**config.mk**
```make
export PLATFORM = asap7
export DESIGN_NAME = parity_steer_router
export DESIGN_NICKNAME = d
export VERILOG_FILES = /design/src/rtl/parity_steer_router.sv
export SDC_FILE = /design/constraint.sdc
export NUM_CORES = 1
export LEC_CHECK = 0
export BUFFER_PORTS_ARGS = -buffer_cell BUFx2_ASAP7_75t_R
export CAP_MARGIN = 20
export CORE_UTILIZATION = 48
export CORNER = BC
export CTS_CLUSTER_SIZE = 40
export DETAILED_ROUTE_END_ITERATION = 10
export GPL_TIMING_DRIVEN = 0
export PLACE_DENSITY = 0.77
export SLEW_MARGIN = 20
export SYNTH_ARGS = -nofsm -noshare
export SYNTH_HDL_FRONTEND = slang
export SYNTH_SLANG_ARGS = --single-unit
```
**constraint.sdc**
```tcl
# times in ps, capacitances in fF
create_clock -name clk -period 310 [get_ports clk]
set_clock_uncertainty 5 [all_clocks]
set_input_delay 31 -clock clk [delete_from_list [all_inputs] [get_ports clk]]
set_output_delay 31 -clock clk [all_outputs]
set_load 0.5 [all_outputs]
```
**src/rtl/parity_steer_router.sv**
```systemverilog
// Lane selector with parity-steered destination, delivered through one valid/ready stage.
// Optional per-channel drain counters are built when ROUTER_STATS_EN is defined.
module parity_steer_router #(
    parameter int unsigned WIDTH = 8,
    parameter int unsigned N_CH  = 4,
    parameter int unsigned PAR_W = 4,
    parameter int unsigned CNT_W = 8,
    localparam int unsigned SEL_W = $clog2(N_CH)
) (
    input  logic                    clk,
    input  logic                    rst_n,
    input  logic [N_CH*WIDTH-1:0]   in_data,
    input  logic [SEL_W-1:0]        in_sel,
    input  logic [PAR_W-1:0]        in_par_data,
    input  logic                    in_valid,
    output logic                    in_ready,
    output logic [N_CH*WIDTH-1:0]   out_data,
    output logic [N_CH-1:0]         out_valid,
    input  logic [N_CH-1:0]         out_ready,
    output logic [SEL_W-1:0]        route_dest
`ifdef ROUTER_STATS_EN
    ,
    input  logic                    cnt_clr,
    output logic [N_CH*CNT_W-1:0]   cnt_flat
`endif
);

    typedef enum logic {
        ST_EMPTY = 1'b0,
        ST_FULL  = 1'b1
    } state_t;

    state_t                  state_q, state_d;
    logic [N_CH*WIDTH-1:0]   out_data_q, out_data_d;
    logic [N_CH-1:0]         out_valid_q, out_valid_d;
    logic [SEL_W-1:0]        route_dest_q, route_dest_d;

    logic                    full;
    logic                    drain;
    logic                    accept;
    logic                    par;
    logic [SEL_W-1:0]        dest;
    logic [WIDTH-1:0]        payload;

    // Next-state, steering and stage update
    always_comb begin
        state_d      = state_q;
        out_data_d   = out_data_q;
        out_valid_d  = out_valid_q;
        route_dest_d = route_dest_q;
        payload      = '0;

        full     = (state_q == ST_FULL);
        drain    = full & out_ready[route_dest_q];
        in_ready = ~full | out_ready[route_dest_q];
        accept   = in_valid & in_ready;
        par      = ^in_par_data;
        dest     = par ? in_sel : ~in_sel;

        for (int k = 0; k < int'(N_CH); k++) begin
            if (in_sel == SEL_W'(k)) payload = in_data[k*WIDTH +: WIDTH];
        end

        case (state_q)
            ST_EMPTY: begin
                if (accept) state_d = ST_FULL;
            end
            ST_FULL: begin
                if (drain && !accept) state_d = ST_EMPTY;
            end
            default: state_d = ST_EMPTY;
        endcase

        if (accept) begin
            route_dest_d = dest;
            for (int k = 0; k < int'(N_CH); k++) begin
                out_valid_d[k]              = (dest == SEL_W'(k));
                out_data_d[k*WIDTH +: WIDTH] = (dest == SEL_W'(k)) ? payload : '0;
            end
        end else if (drain) begin
            out_valid_d = '0;
            out_data_d  = '0;
        end
    end

    always_ff @(posedge clk or negedge rst_n) begin
        if (!rst_n) begin
            state_q      <= ST_EMPTY;
            out_data_q   <= '0;
            out_valid_q  <= '0;
            route_dest_q <= '0;
        end else begin
            state_q      <= state_d;
            out_data_q   <= out_data_d;
            out_valid_q  <= out_valid_d;
            route_dest_q <= route_dest_d;
        end
    end

    assign out_data   = out_data_q;
    assign out_valid  = out_valid_q;
    assign route_dest = route_dest_q;

`ifdef ROUTER_STATS_EN
    logic [CNT_W-1:0] cnt_q [N_CH];
    logic [CNT_W-1:0] cnt_d [N_CH];

    // Saturating drain counters; clear has priority over increment
    always_comb begin
        for (int k = 0; k < int'(N_CH); k++) begin
            cnt_d[k] = cnt_q[k];
            if (cnt_clr) begin
                cnt_d[k] = '0;
            end else if (drain && (route_dest_q == SEL_W'(k)) && (cnt_q[k] != {CNT_W{1'b1}})) begin
                cnt_d[k] = cnt_q[k] + CNT_W'(1);
            end
        end
    end

    always_ff @(posedge clk or negedge rst_n) begin
        if (!rst_n) begin
            for (int k = 0; k < int'(N_CH); k++) cnt_q[k] <= '0;
        end else begin
            for (int k = 0; k < int'(N_CH); k++) cnt_q[k] <= cnt_d[k];
        end
    end

    always_comb begin
        for (int k = 0; k < int'(N_CH); k++) cnt_flat[k*CNT_W +: CNT_W] = cnt_q[k];
    end
`endif

endmodule

```
Word level (Yosys, flattened, before mapping)
Cells that the tools add are included.
{ "op_classes": {"bitwise_logic": 5, "order_cmp": 1, "n_eq_ne": 6, "reduce_logical": 6, "muxes": 18} }
{ "ops": {"columns": ["operator", "count"], "rows": [
  ["32-bit 2-to-1 mux", 2],
  ["8-bit 2-to-1 mux", 8],
  ["2-bit equality test (second input constant)", 4],
  ["4-bit 2-to-1 mux", 2],
  ["2-bit by 1-bit equality test with 1-bit output (second input constant)", 2],
  ["2-bit logical NOT", 2],
  ["4-bit parity", 1],
  ["2-bit by 3-bit less-than comparator with 1-bit output (second input constant)", 1],
  ["1-bit 2-to-1 mux", 3],
  ["1-bit bitwise AND", 2],
  ["1-bit binary-select mux with 2-bit select", 1],
  ["2-bit 2-to-1 mux", 1],
  ["2-bit inverter", 1],
  ["1-bit case mux with 2 select lines", 1],
  ["2-bit nonzero test", 1],
  ["1-bit logical AND", 1],
  ["1-bit logical NOT", 1],
  ["1-bit inverter", 1],
  ["1-bit OR", 1]
]} }
{ "word_totals": {"ff_bits": 39, "elab_cells": 40, "in_bits": 45} }

Logic depth before layout (Yosys ltp)
Gate-level depths: netlist of run 1.
{ "logic_depth": {"word_depth": 8, "depth_mapped": 7, "mapped_depth_nobuf": 5} }

Least setup slack after synthesis of run 1
OpenSTA, ideal clock, no wires.
{ "synth_path": {"path_type": "reg-to-reg", "start": "register route_dest_q[0] (netlist: route_dest[0])", "end": "register out_data_q[10] (netlist: out_data[10])", "path_stages_with_launch": 7, "slack_ps": 122.3, "t_arrival_ps": 167.1, "setup_ps": 15.6, "cell_sequence": "DFFASRHQNx1 NAND2x1 OA211x2 AO211x2 AO21x1 BUFx2 OAI22x1"} }
{ "synth_via": {"elab_chain_cells": 5, "word_cells_on_any_way": 7, "classes_between": "3 x mux; 3 x bitwise; 1 x reduce/logical"} }
{ "synth_rtl": {"columns": ["element", "line_no", "rtl"], "rows": [
  ["start: declaration", "36", "logic [SEL_W-1:0] route_dest_q, route_dest_d;"],
  ["start signal: assignment", "96", "route_dest_q <= route_dest_d;"],
  ["1-bit binary-select mux with 2-bit select (*)", "54, 55", null],
  ["1-bit 2-to-1 mux (implied by the code) (*)", "54, 55", null],
  ["1-bit OR", "55", "in_ready = ~full | out_ready[route_dest_q];"],
  ["1-bit bitwise AND", "56", "accept = in_valid & in_ready;"],
  ["32-bit 2-to-1 mux / 2-bit nonzero test (equally long branches)", null, null],
  ["end signal: assignment", "94", "out_data_q <= out_data_d;"],
  ["end: declaration", "34", "logic [N_CH*WIDTH-1:0] out_data_q, out_data_d;"]
]} }
Mark *: on every way between the ends. The rest lies on a longest branch, timed or not. The select of a mux whose other input is x is not followed.
A chain may end at the register's enable or synchronous reset.

Final worst setup path of run 1
{ "layout_path": {"start": "register route_dest_q[0] (netlist: route_dest[0])", "end": "register out_data_q[13] (netlist: out_data[13])"} }
The elaborated chain is that of the path after synthesis.

==> reports/summary.txt, run 1 <==
Nets - 388
Leak Pwr - 18.7 nW
cell taking the most area after synthesis - DFFASRHQNx1
reg-to-reg critical path startpoint - route_dest[0]$_DFFE_PN0P_
worst slew pin tran - 138 ps
WP buf/inv - 1
Period minus WS final - 205 ps
CTS buffer count - 5
Max-Cap Viols - 0
final hold violations - 0
DRT antenna net count - 0
M3 usage - 15.2%
first-pass GRT wire length - 1070 um
#FFs+latches synth - 39
data arrival time of the worst path - 225 ps
global routing usage on M2 - 17.0%
DR WL M4 - 111 um
crit path kind - reg -> reg
worst skew pair latency - 39 ps
Max Fclk - 4880 MHz
R2R cell count - 6
initial core utilization - 50.2%
RD Place Congestion - 0.545
GRT overflow - 0
DRC viols - 0
Antenna diodes - 0
postcts setup bufs - 0
Max Buffers Root-to-Sink - 2
status - finished clean
GRT Resource Usage Total - 8.22%
Mapped Cells - 214
clk sinks - 39
setup TNS - 0 ps
P_sw - 0.289 mW
Critical Path Max Stage Delay - 57 ps
1st-pass router iterations - 2
H-tree levels - 2
GR peak layer - M2
Combinational Power Share - 51.6%
share of cells above drive strength 1 - 39.2%
sequential share of power - 35.3%
ratio of final minimum period to clock period - 66.1%
yosys warns - 1
Cell Chain, Critical Path - OR2x4, OAI21x1, AO211x2, AO21x1, BUFx2, OAI22x1
Int Power - 0.423 mW
post-CTS resize count - 0
Sw Share - 40.6%
family with the most delay on the worst path - compound AO/OA/AOI/OAI gates
synth top area cells - DFFASRHQNx1 (47%), OAI22x1 (15%), INVx1 (7.1%)
unrepaired setup endpoints after global routing - no
Pins Over Slew Limit - 0
Slew HR - 56.8%
detailed-route wire length - 633 um
sequential-to-total area share from yosys stat - 46.8%
hold crit path type - in -> async
final setup vio count - 0
Synth top area share - 46.8%
WL M2 - 212 um
routed len/inst - 1.57 um
dpl ws - 111 ps
CTS tree - built
area of the mapped netlist - 31.6 sq um
register-to-register path setup slack - 105 ps
Die Height - 10.1 um
Root Driver - BUFx2
Avg Vias per Cell - 5.82
power share of the clock group - 13.2%
Reg2Reg Capture Point - out_data[13]$_DFFE_PN0P_
largest net degree at the start of global routing - 40
die area - 102 sq um
critical path's slowest cell - DFFASRHQNx1
Worst EP required - 331 ps
vias in the first global route - 2242
crit path launch type - flop
Cell variety after synth - 22
DR iter-0 viols - 27
Clk pin slew, worst setup/hold paths - 27 ps
area delta synth->final - 31.8%
Chip Width - 10.1 um
total number of vias - 2338
Worst setup EP type - flop
FP Rows - 29
hold_buf cts - 1
VDD IR max - 4.00 mV
M3 WL - 283 um
Setup WS post-layout - 105 ps
grt M4 use - 5.47%
Top-Level Pins - 84
port bufs - 83
pwr dens - 17100 nW/um^2
Crit Path Max Fanout - 9
post-DP HPWL - 512 um
Avg Cell Area, Syn - 0.148 sq um
core footprint - 63.0 sq um
Layout fillers - 375
state kept, by name, indices dropped and copies added, names as in the netlist:
signal,count
out_valid,4
out_data,32
full,1
route_dest,2
synthesized netlist by cell type:
cell type and count:
OAI21x1 13, AO211x2 1, XOR2x2 2, XNOR2x2 3
OA211x2 9, NOR2x1 1, AND2x2 2, NAND2x1 14
AO21x1 12, XNOR2x1 1, BUFx2 8, OR3x1 6
DFFASRHQNx1 39, OR2x2 8, INVx1 51, BUFx3 2
OAI22x1 32, TIEHIx1 1, OR2x4 1, OA21x2 3
AOI21x1 1, BUFx12f 4
power groups by stage:
stage / Clock, mW / Sequential [mW] / Combinational [mW]
after floorplan: 0 / 0.251 / 0.277
after global placement: 0 / 0.256 / 0.367
after detailed placement: 0 / 0.256 / 0.371
after CTS: 0.0943 / 0.251 / 0.371
after global routing: 0.0999 / 0.255 / 0.386
final: 0.0937 / 0.251 / 0.367
layout by cell type, fill, tap and decap left out, types with 2 or more instances in the layout:
master	n
OR2x2	8
BUFx2	98
BUFx3	2
OAI21x1	13
BUFx12f	4
TIEHIx1	39
OA21x2	3
INVx3	2
NAND2x1	14
AO21x1	12
OAI22x1	32
DFFASRHQNx1	39
XNOR2x2	3
INVx1	51
XOR2x2	2
AND2x2	2
OA211x2	9
OR3x1	6
final cells by class:
cell class,count,area (sq um),share of cell area [%]
sequential,39,14.8,35.5
timing repair buffer,84,6.12,14.7
buffer,14,1.81,4.34
multi-input combinational,109,12.7,30.6
clock buffer,6,0.437,1.05
tie,39,1.71,4.09
clock inverter,2,0.146,0.350
inverter,51,2.23,5.35
tap,58,1.69,4.06
metrics by stage:
step | power (mW) | instance area, sq um | hold slack, ps | util (%) | std cells
final | 0.712 | 41.7 | 1.23 | 66.1 | 402
after global routing | 0.741 | 41.7 | 4.00 | 66.1 | 402
after CTS | 0.716 | 41.7 | 6.79 | 66.1 | 402
after detailed placement | 0.627 | 41.0 | 33.4 | 65.1 | 393
after global placement | 0.623 | 41.0 | 33.2 | 65.1 | 393
after floorplan | 0.528 | 33.3 | 9.10 | - | 252
cell families after synthesis:
logic type | after synthesis | synth area share (%)
and+or+nand+nor | 32 | 8.95
buffers and inverters | 65 | 12.8
DFF | 39 | 46.8
xor gates and xnor gates | 6 | 3.09
other | 1 | 0.138
AOI/OAI and AO/OA | 71 | 28.3
worst max path at each step:
stage               slack, ps                  endpoint  cells after the start                       from
floorplan                 122  out_data[10]$_DFFE_PN0P_                      6  route_dest[0]$_DFFE_PN0P_
global placement          112  out_data[22]$_DFFE_PN0P_                      6  route_dest[0]$_DFFE_PN0P_
detailed placement        111  out_data[13]$_DFFE_PN0P_                      6  route_dest[0]$_DFFE_PN0P_
CTS                       107  out_data[13]$_DFFE_PN0P_                      6  route_dest[0]$_DFFE_PN0P_
global route              100  out_data[19]$_DFFE_PN0P_                      6  route_dest[0]$_DFFE_PN0P_
finish                    105  out_data[13]$_DFFE_PN0P_                      6  route_dest[0]$_DFFE_PN0P_
layer usage:
metal	up-vias	share of wire (%)
M6	0	0
M2	1199	33
M3	191	45
M7	-	0
M4	37	18
M1	911	-
M5	0	4.1
Power figures use the tool's default switching activity.
==> run 2, diff against run 1 <==
==> constraint.sdc (replaced) <==
# times in ps, capacitances in fF
create_clock -name clk -period 190 [get_ports clk]
set_clock_uncertainty 5 [all_clocks]
set_input_delay 19 -clock clk [delete_from_list [all_inputs] [get_ports clk]]
set_output_delay 19 -clock clk [all_outputs]
set_load 0.5 [all_outputs]
==> reports/summary.txt, run 2 (synthesized netlist as in run 1, its figures left out) <==
routed len/inst - 1.58 um (+0.21%)
Layout fillers - 363 (-3.2%)
end point of the critical path - out_data[24]$_DFFE_PN0P_
crit path kind - reg -> reg
GRT Resource Usage Total - 8.30% (+0.079 points)
Chip Width - 10.1 um (unchanged)
Clk pin slew, worst setup/hold paths - 27 ps (about the same)
reg-to-reg critical path startpoint - route_dest[0]$_DFFE_PN0P_
Slew HR - 59.7% (+2.9 points)
area delta synth->final - 38.2%
1st-pass router iterations - 3 (+1)
final setup vio count - 0 (unchanged)
Final Core Density - 69.4% (+3.2 points)
Pins Over Slew Limit - 0 (unchanged)
power share of the clock group - 11.5% (-1.7 points)
worst skew pair latency - 39 ps (about the same)
Max Buffers Root-to-Sink - 2 (unchanged)
hold crit path type - in -> async
die area - 102 sq um (unchanged)
pwr dens - 30200 nW/um^2 (+76%)
GRT overflow - 0 (unchanged)
Reg2Reg Capture Point - out_data[24]$_DFFE_PN0P_
worst slew pin tran - 129 ps (-9.30 ps)
H-tree levels - 2 (unchanged)
core footprint - 63.0 sq um (unchanged)
VDD IR max - 7.47 mV (+87%)
data arrival time of the worst path - 209 ps (-16 ps)
port bufs - 83 (unchanged)
setup TNS - 0 ps (unchanged)
Crit Path Max Fanout - 9 (unchanged)
P_sw - 0.506 mW (+75%)
commonest cells after routing, fill and taps aside - BUFx2 (98), INVx1 (51), DFFASRHQNx1 (39), TIEHIx1 (39), OAI22x1 (32)
critical path launch point - route_dest[0]$_DFFE_PN0P_
crit path launch type - flop
Area after DPL - 41.0 sq um (unchanged)
Sw Share - 38.4% (-2.2 points)
R2R cell count - 6 (unchanged)
detailed-route wire length - 658 um (+3.9%)
Leak Pwr - 21.0 nW (+12%)
final hold violations - 0 (unchanged)
post-DP HPWL - 512 um (unchanged)
largest net degree at the start of global routing - 40 (unchanged)
clk sinks - 39 (unchanged)
total number of vias - 2365 (+1.2%)
share of cells above drive strength 1 - 41.8% (+2.5 points)
CTS buffer count - 5 (unchanged)
vias in the first global route - 2279 (+1.7%)
sequential share of power - 30.9% (-4.4 points)
Int Power - 0.812 mW (+92%)
Antenna diodes - 0 (unchanged)
Avg Vias per Cell - 5.67 (-2.5%)
final hold slack - 3.78 ps (+2.55 ps)
Nets - 403 (+3.9%)
Combinational Power Share - 57.5% (+5.9 points)
initial core utilization - 50.2% (unchanged)
Max Fclk - 5290 MHz (+8.5%)
post-route cell area - 43.7 sq um (+4.9%)
dpl ws - -9.28 ps (-120 ps)
Die Height - 10.1 um (unchanged)
Root Driver - BUFx2
DRT antenna net count - 0 (unchanged)
Worst EP required - 210 ps (-120 ps)
unrepaired setup endpoints after global routing - yes
Top-Level Pins - 84 (unchanged)
DR iter-0 viols - 40 (+48%)
Worst setup EP type - flop
most common cell after layout, fill and taps aside - BUFx2
DRC viols - 0 (unchanged)
Setup WS post-layout - 1.13 ps (-104 ps)
FP Rows - 29 (unchanged)
CTS tree - built
status - finished clean
ratio of final minimum period to clock period - 99.4% (+33 points)
Max-Cap Viols - 0 (unchanged)
first-pass GRT wire length - 1080 um (+1.0%)
Period minus WS final - 189 ps (-16.0 ps)
max FFs per register - 32 (unchanged)
RD Place Congestion - 0.545 (unchanged)
register-to-register path setup slack - 1 ps (-104 ps)
run 2: routing by layer:
layer / routed length, um / GRT usage [%]
M3: 304 / 15.5
M2: 222 / 17.0
M4: 104 / 5.47
M5: 26 / 3.00
M6: 0 / 0
M7: 0 / 0
run 2: what timing repair did:
action	4_1_cts	5_1_grt
setup endpoints to repair	36	37
setup buffers	3	5
endpoints found under the hold margin	40	0
hold buffers	4	0
resized for setup	2	18
gates cloned	0	4
pin swaps	1	3
run 2: area by class of cell:
cell class                 count  area (sq um)  area share (%)
clock inverter                 2         0.146           0.334
tie                           39          1.71            3.90
sequential                    39          14.8            33.8
timing repair buffer          99          7.83            17.9
multi-input combinational    109          12.8            29.3
clock buffer                   6         0.437            1.00
tap                           58          1.69            3.87
inverter                      51          2.23            5.11
buffer                        14          2.07            4.74
run 2: critical path: stages (launching register included):
cell and delay (ps):
DFFASRHQNx1 57, NAND2x1 8, OA211x2 29, AO211x2 22, AO21x1 19, BUFx6f 17, OAI22x1 12
run 2: power groups by stage:
stage	Combinational, mW	Clock [mW]	Sequential [mW]
2_1_floorplan	0.453	0	0.409
3_3_place_gp	0.599	0	0.417
3_5_place_dp	0.605	0	0.418
4_1_cts	0.629	0.154	0.406
5_1_grt	0.793	0.163	0.413
6_report	0.758	0.152	0.408
run 2: worst min path at each step:
stage | endpoint | from | slack, ps | cells after the start
after global placement | full$_DFF_PN0_ | in_valid | 29 | 3
after CTS | out_valid[3]$_DFFE_PN0P_ | rst_n | 6 | 2
after detailed placement | full$_DFF_PN0_ | in_valid | 30 | 3
final | out_valid[3]$_DFFE_PN0P_ | rst_n | 4 | 2
after global routing | out_valid[3]$_DFFE_PN0P_ | rst_n | 4 | 2
after floorplan | full$_DFF_PN0_ | rst_n | -3 | 0
run 2: through the flow:
stage / power [mW] / instances
detailed placement: 1.02 / 393
global placement: 1.02 / 393
global route: 1.37 / 417
finish: 1.32 / 417
floorplan: 0.862 / 252
CTS: 1.19 / 408
==> run 3, diff against run 2 <==
--- a/config.mk
+++ b/config.mk
@@ -11,8 +11,8 @@
 export CORNER = BC
 export CTS_CLUSTER_SIZE = 40
 export DETAILED_ROUTE_END_ITERATION = 10
-export GPL_TIMING_DRIVEN = 0
 export PLACE_DENSITY = 0.77
+export SETUP_SLACK_MARGIN = 5.0
 export SLEW_MARGIN = 20
 export SYNTH_ARGS = -nofsm -noshare
 export SYNTH_HDL_FRONTEND = slang
==> reports/summary.txt, run 3 (synthesized netlist as in run 1, its figures left out) <==
unrepaired setup endpoints after global routing - yes
worst skew pair latency - 39 ps (about the same)
critical path's slowest cell - DFFASRHQNx1
core footprint - 63.0 sq um (unchanged)
Max Used Layer - M5
Max Buffers Root-to-Sink - 2 (unchanged)
final hold violations - 0 (unchanged)
Pins Over Slew Limit - 0 (unchanged)
crit path kind - reg -> reg
VDD IR max - 7.13 mV (-4.5%)
commonest cells after routing, fill and taps aside - BUFx2 (90), INVx1 (51), DFFASRHQNx1 (39), TIEHIx1 (39), OAI22x1 (32)
hold crit path type - in -> async
share of cells above drive strength 1 - 39.6% (-2.2 points)
GRT Resource Usage Total - 8.08% (-0.21 points)
DRC viols - 0 (unchanged)
WP buf/inv - 1 (unchanged)
pwr dens - 28100 nW/um^2 (-6.8%)
post-route cell area - 42.2 sq um (-3.4%)
Crit Path Max Fanout - 9 (unchanged)
largest net degree at the start of global routing - 40 (unchanged)
Area after DPL - 40.7 sq um (-0.71%)
final setup vio count - 0 (unchanged)
detailed-route wire length - 636 um (-3.3%)
post-DP HPWL - 512 um (about the same)
routed len/inst - 1.57 um (-0.23%)
data arrival time of the worst path - 207 ps (-2 ps)
GRT overflow - 0 (unchanged)
ratio of final minimum period to clock period - 98.5% (-0.91 points)
dpl ws - 8.27 ps (+17.6 ps)
reg-to-reg critical path startpoint - route_dest[0]$_DFFE_PN0P_
Avg Vias per Cell - 5.74 (+1.3%)
Placed Cells - 391 (-0.51%)
worst slew pin tran - 137 ps (+7.80 ps)
status - finished clean
DR WL M4 - 90 um (-13%)
CTS buffer count - 5 (unchanged)
port bufs - 83 (unchanged)
most common cell after layout, fill and taps aside - BUFx2
Max Fclk - 5340 MHz (+0.92%)
max FFs per register - 32 (unchanged)
Nets - 390 (-3.2%)
vias in the first global route - 2328 (+2.2%)
Leak Pwr - 19.6 nW (-6.5%)
1st-pass router iterations - 2 (-1)
crit path launch type - flop
initial core utilization - 50.2% (unchanged)
die area - 102 sq um (unchanged)
Slew HR - 57.3% (-2.4 points)
final cell count without fillers - 404 (-3.1%)
Critical Path Max Stage Delay - 55 ps (-2 ps)
RD Place Congestion - 0.542 (-0.48%)
area delta synth->final - 33.5%
family with the most delay on the worst path - compound AO/OA/AOI/OAI gates
WL M2 - 222 um (unchanged)
Chip Width - 10.1 um (unchanged)
DRT antenna net count - 0 (unchanged)
DR iter-0 viols - 18 (-55%)
Worst setup EP type - flop
Setup WS post-layout - 2.85 ps (+1.72 ps)
Period minus WS final - 187 ps (-1.72 ps)
Clk pin slew, worst setup/hold paths - 26 ps (about the same)
critical path launch point - route_dest[0]$_DFFE_PN0P_
M3 WL - 296 um (-2.6%)
Die Height - 10.1 um (unchanged)
clk sinks - 39 (unchanged)
H-tree levels - 2 (unchanged)
first-pass GRT wire length - 1050 um (-2.1%)
Max-Cap Viols - 0 (unchanged)
Top-Level Pins - 84 (unchanged)
Antenna diodes - 0 (unchanged)
Root Driver - BUFx2
Cell Chain, Critical Path - OR2x4, OAI21x1, AO211x2, AO21x1, BUFx6f, OAI22x1
FP Rows - 29 (unchanged)
Worst EP required - 210 ps (about the same)
CTS tree - built
Layout fillers - 358 (-1.4%)
total number of vias - 2320 (-1.9%)
-- run 3: final timing paths --
| kind | depth (start not counted) | slack, ps | endpoint |
|---|---|---|---|
| worst min-delay path | 2 | 2 | out_valid[3]$_DFFE_PN0P_ |
| worst max register to register | 6 | 3 | out_data[15]$_DFFE_PN0P_ |
| worst min register to register | 1 | 33 | out_data[23]$_DFFE_PN0P_ |
| min in group clk | 5 | 10 | full$_DFF_PN0_ |
| max in group asynchronous | 2 | 144 | out_data[23]$_DFFE_PN0P_ |
| worst max-delay path | 6 | 3 | out_data[15]$_DFFE_PN0P_ |
-- run 3: cell type report --
type	count	area [sq um]	area share, %
Tap cell	58	1.69	4.01
Inverter	51	2.23	5.28
Timing Repair Buffer	100	8.21	19.4
Clock buffer	7	0.773	1.83
Multi-Input combinational cell	109	12.7	30.2
Sequential cell	39	14.8	35.0
Clock inverter	1	0.0729	0.173
Tie cell	39	1.71	4.04
-- run 3: per-layer routing --
layer / global-route usage [%] / vias to the layer above
M6: 0 / 0
M4: 5.27 / 31
M7: 0 / -
M2: 16.7 / 1230
M1: - / 916
M5: 2.75 / 0
M3: 15.2 / 143
-- run 3: per-stage QoR --
| step | hold slack (ps) | TNS (ps) | power, mW | utilization (%) |
|---|---|---|---|---|
| floorplan | -2.90 | 0 | 0.862 | - |
| global placement | 30.0 | 0 | 0.944 | 64.6 |
| detailed placement | 30.4 | 0 | 0.951 | 64.6 |
| CTS | 6.54 | 0 | 1.16 | 66.6 |
| global route | 6.62 | -6.46 | 1.23 | 67.0 |
| finish | 1.72 | 0 | 1.19 | 67.0 |
-- run 3: power breakdown --
part | internal (mW) | leakage, nW | total [mW] | switching, mW
logic | 0.282 | 14.9 | 0.576 | 0.294
registers | 0.340 | 4.08 | 0.408 | 0.0682
clock network | 0.0977 | 0.647 | 0.201 | 0.104
total | 0.720 | 19.6 | 1.19 | 0.466
-- run 3: repair_timing --
item / 4_1_cts / 5_1_grt
setup buffers: 2 / 0
pin swaps: 1 / 1
gates resized for setup: 1 / 3
endpoints found under the setup margin: 28 / 34
hold buffers: 3 / 0
hold endpoints to repair: 41 / 0
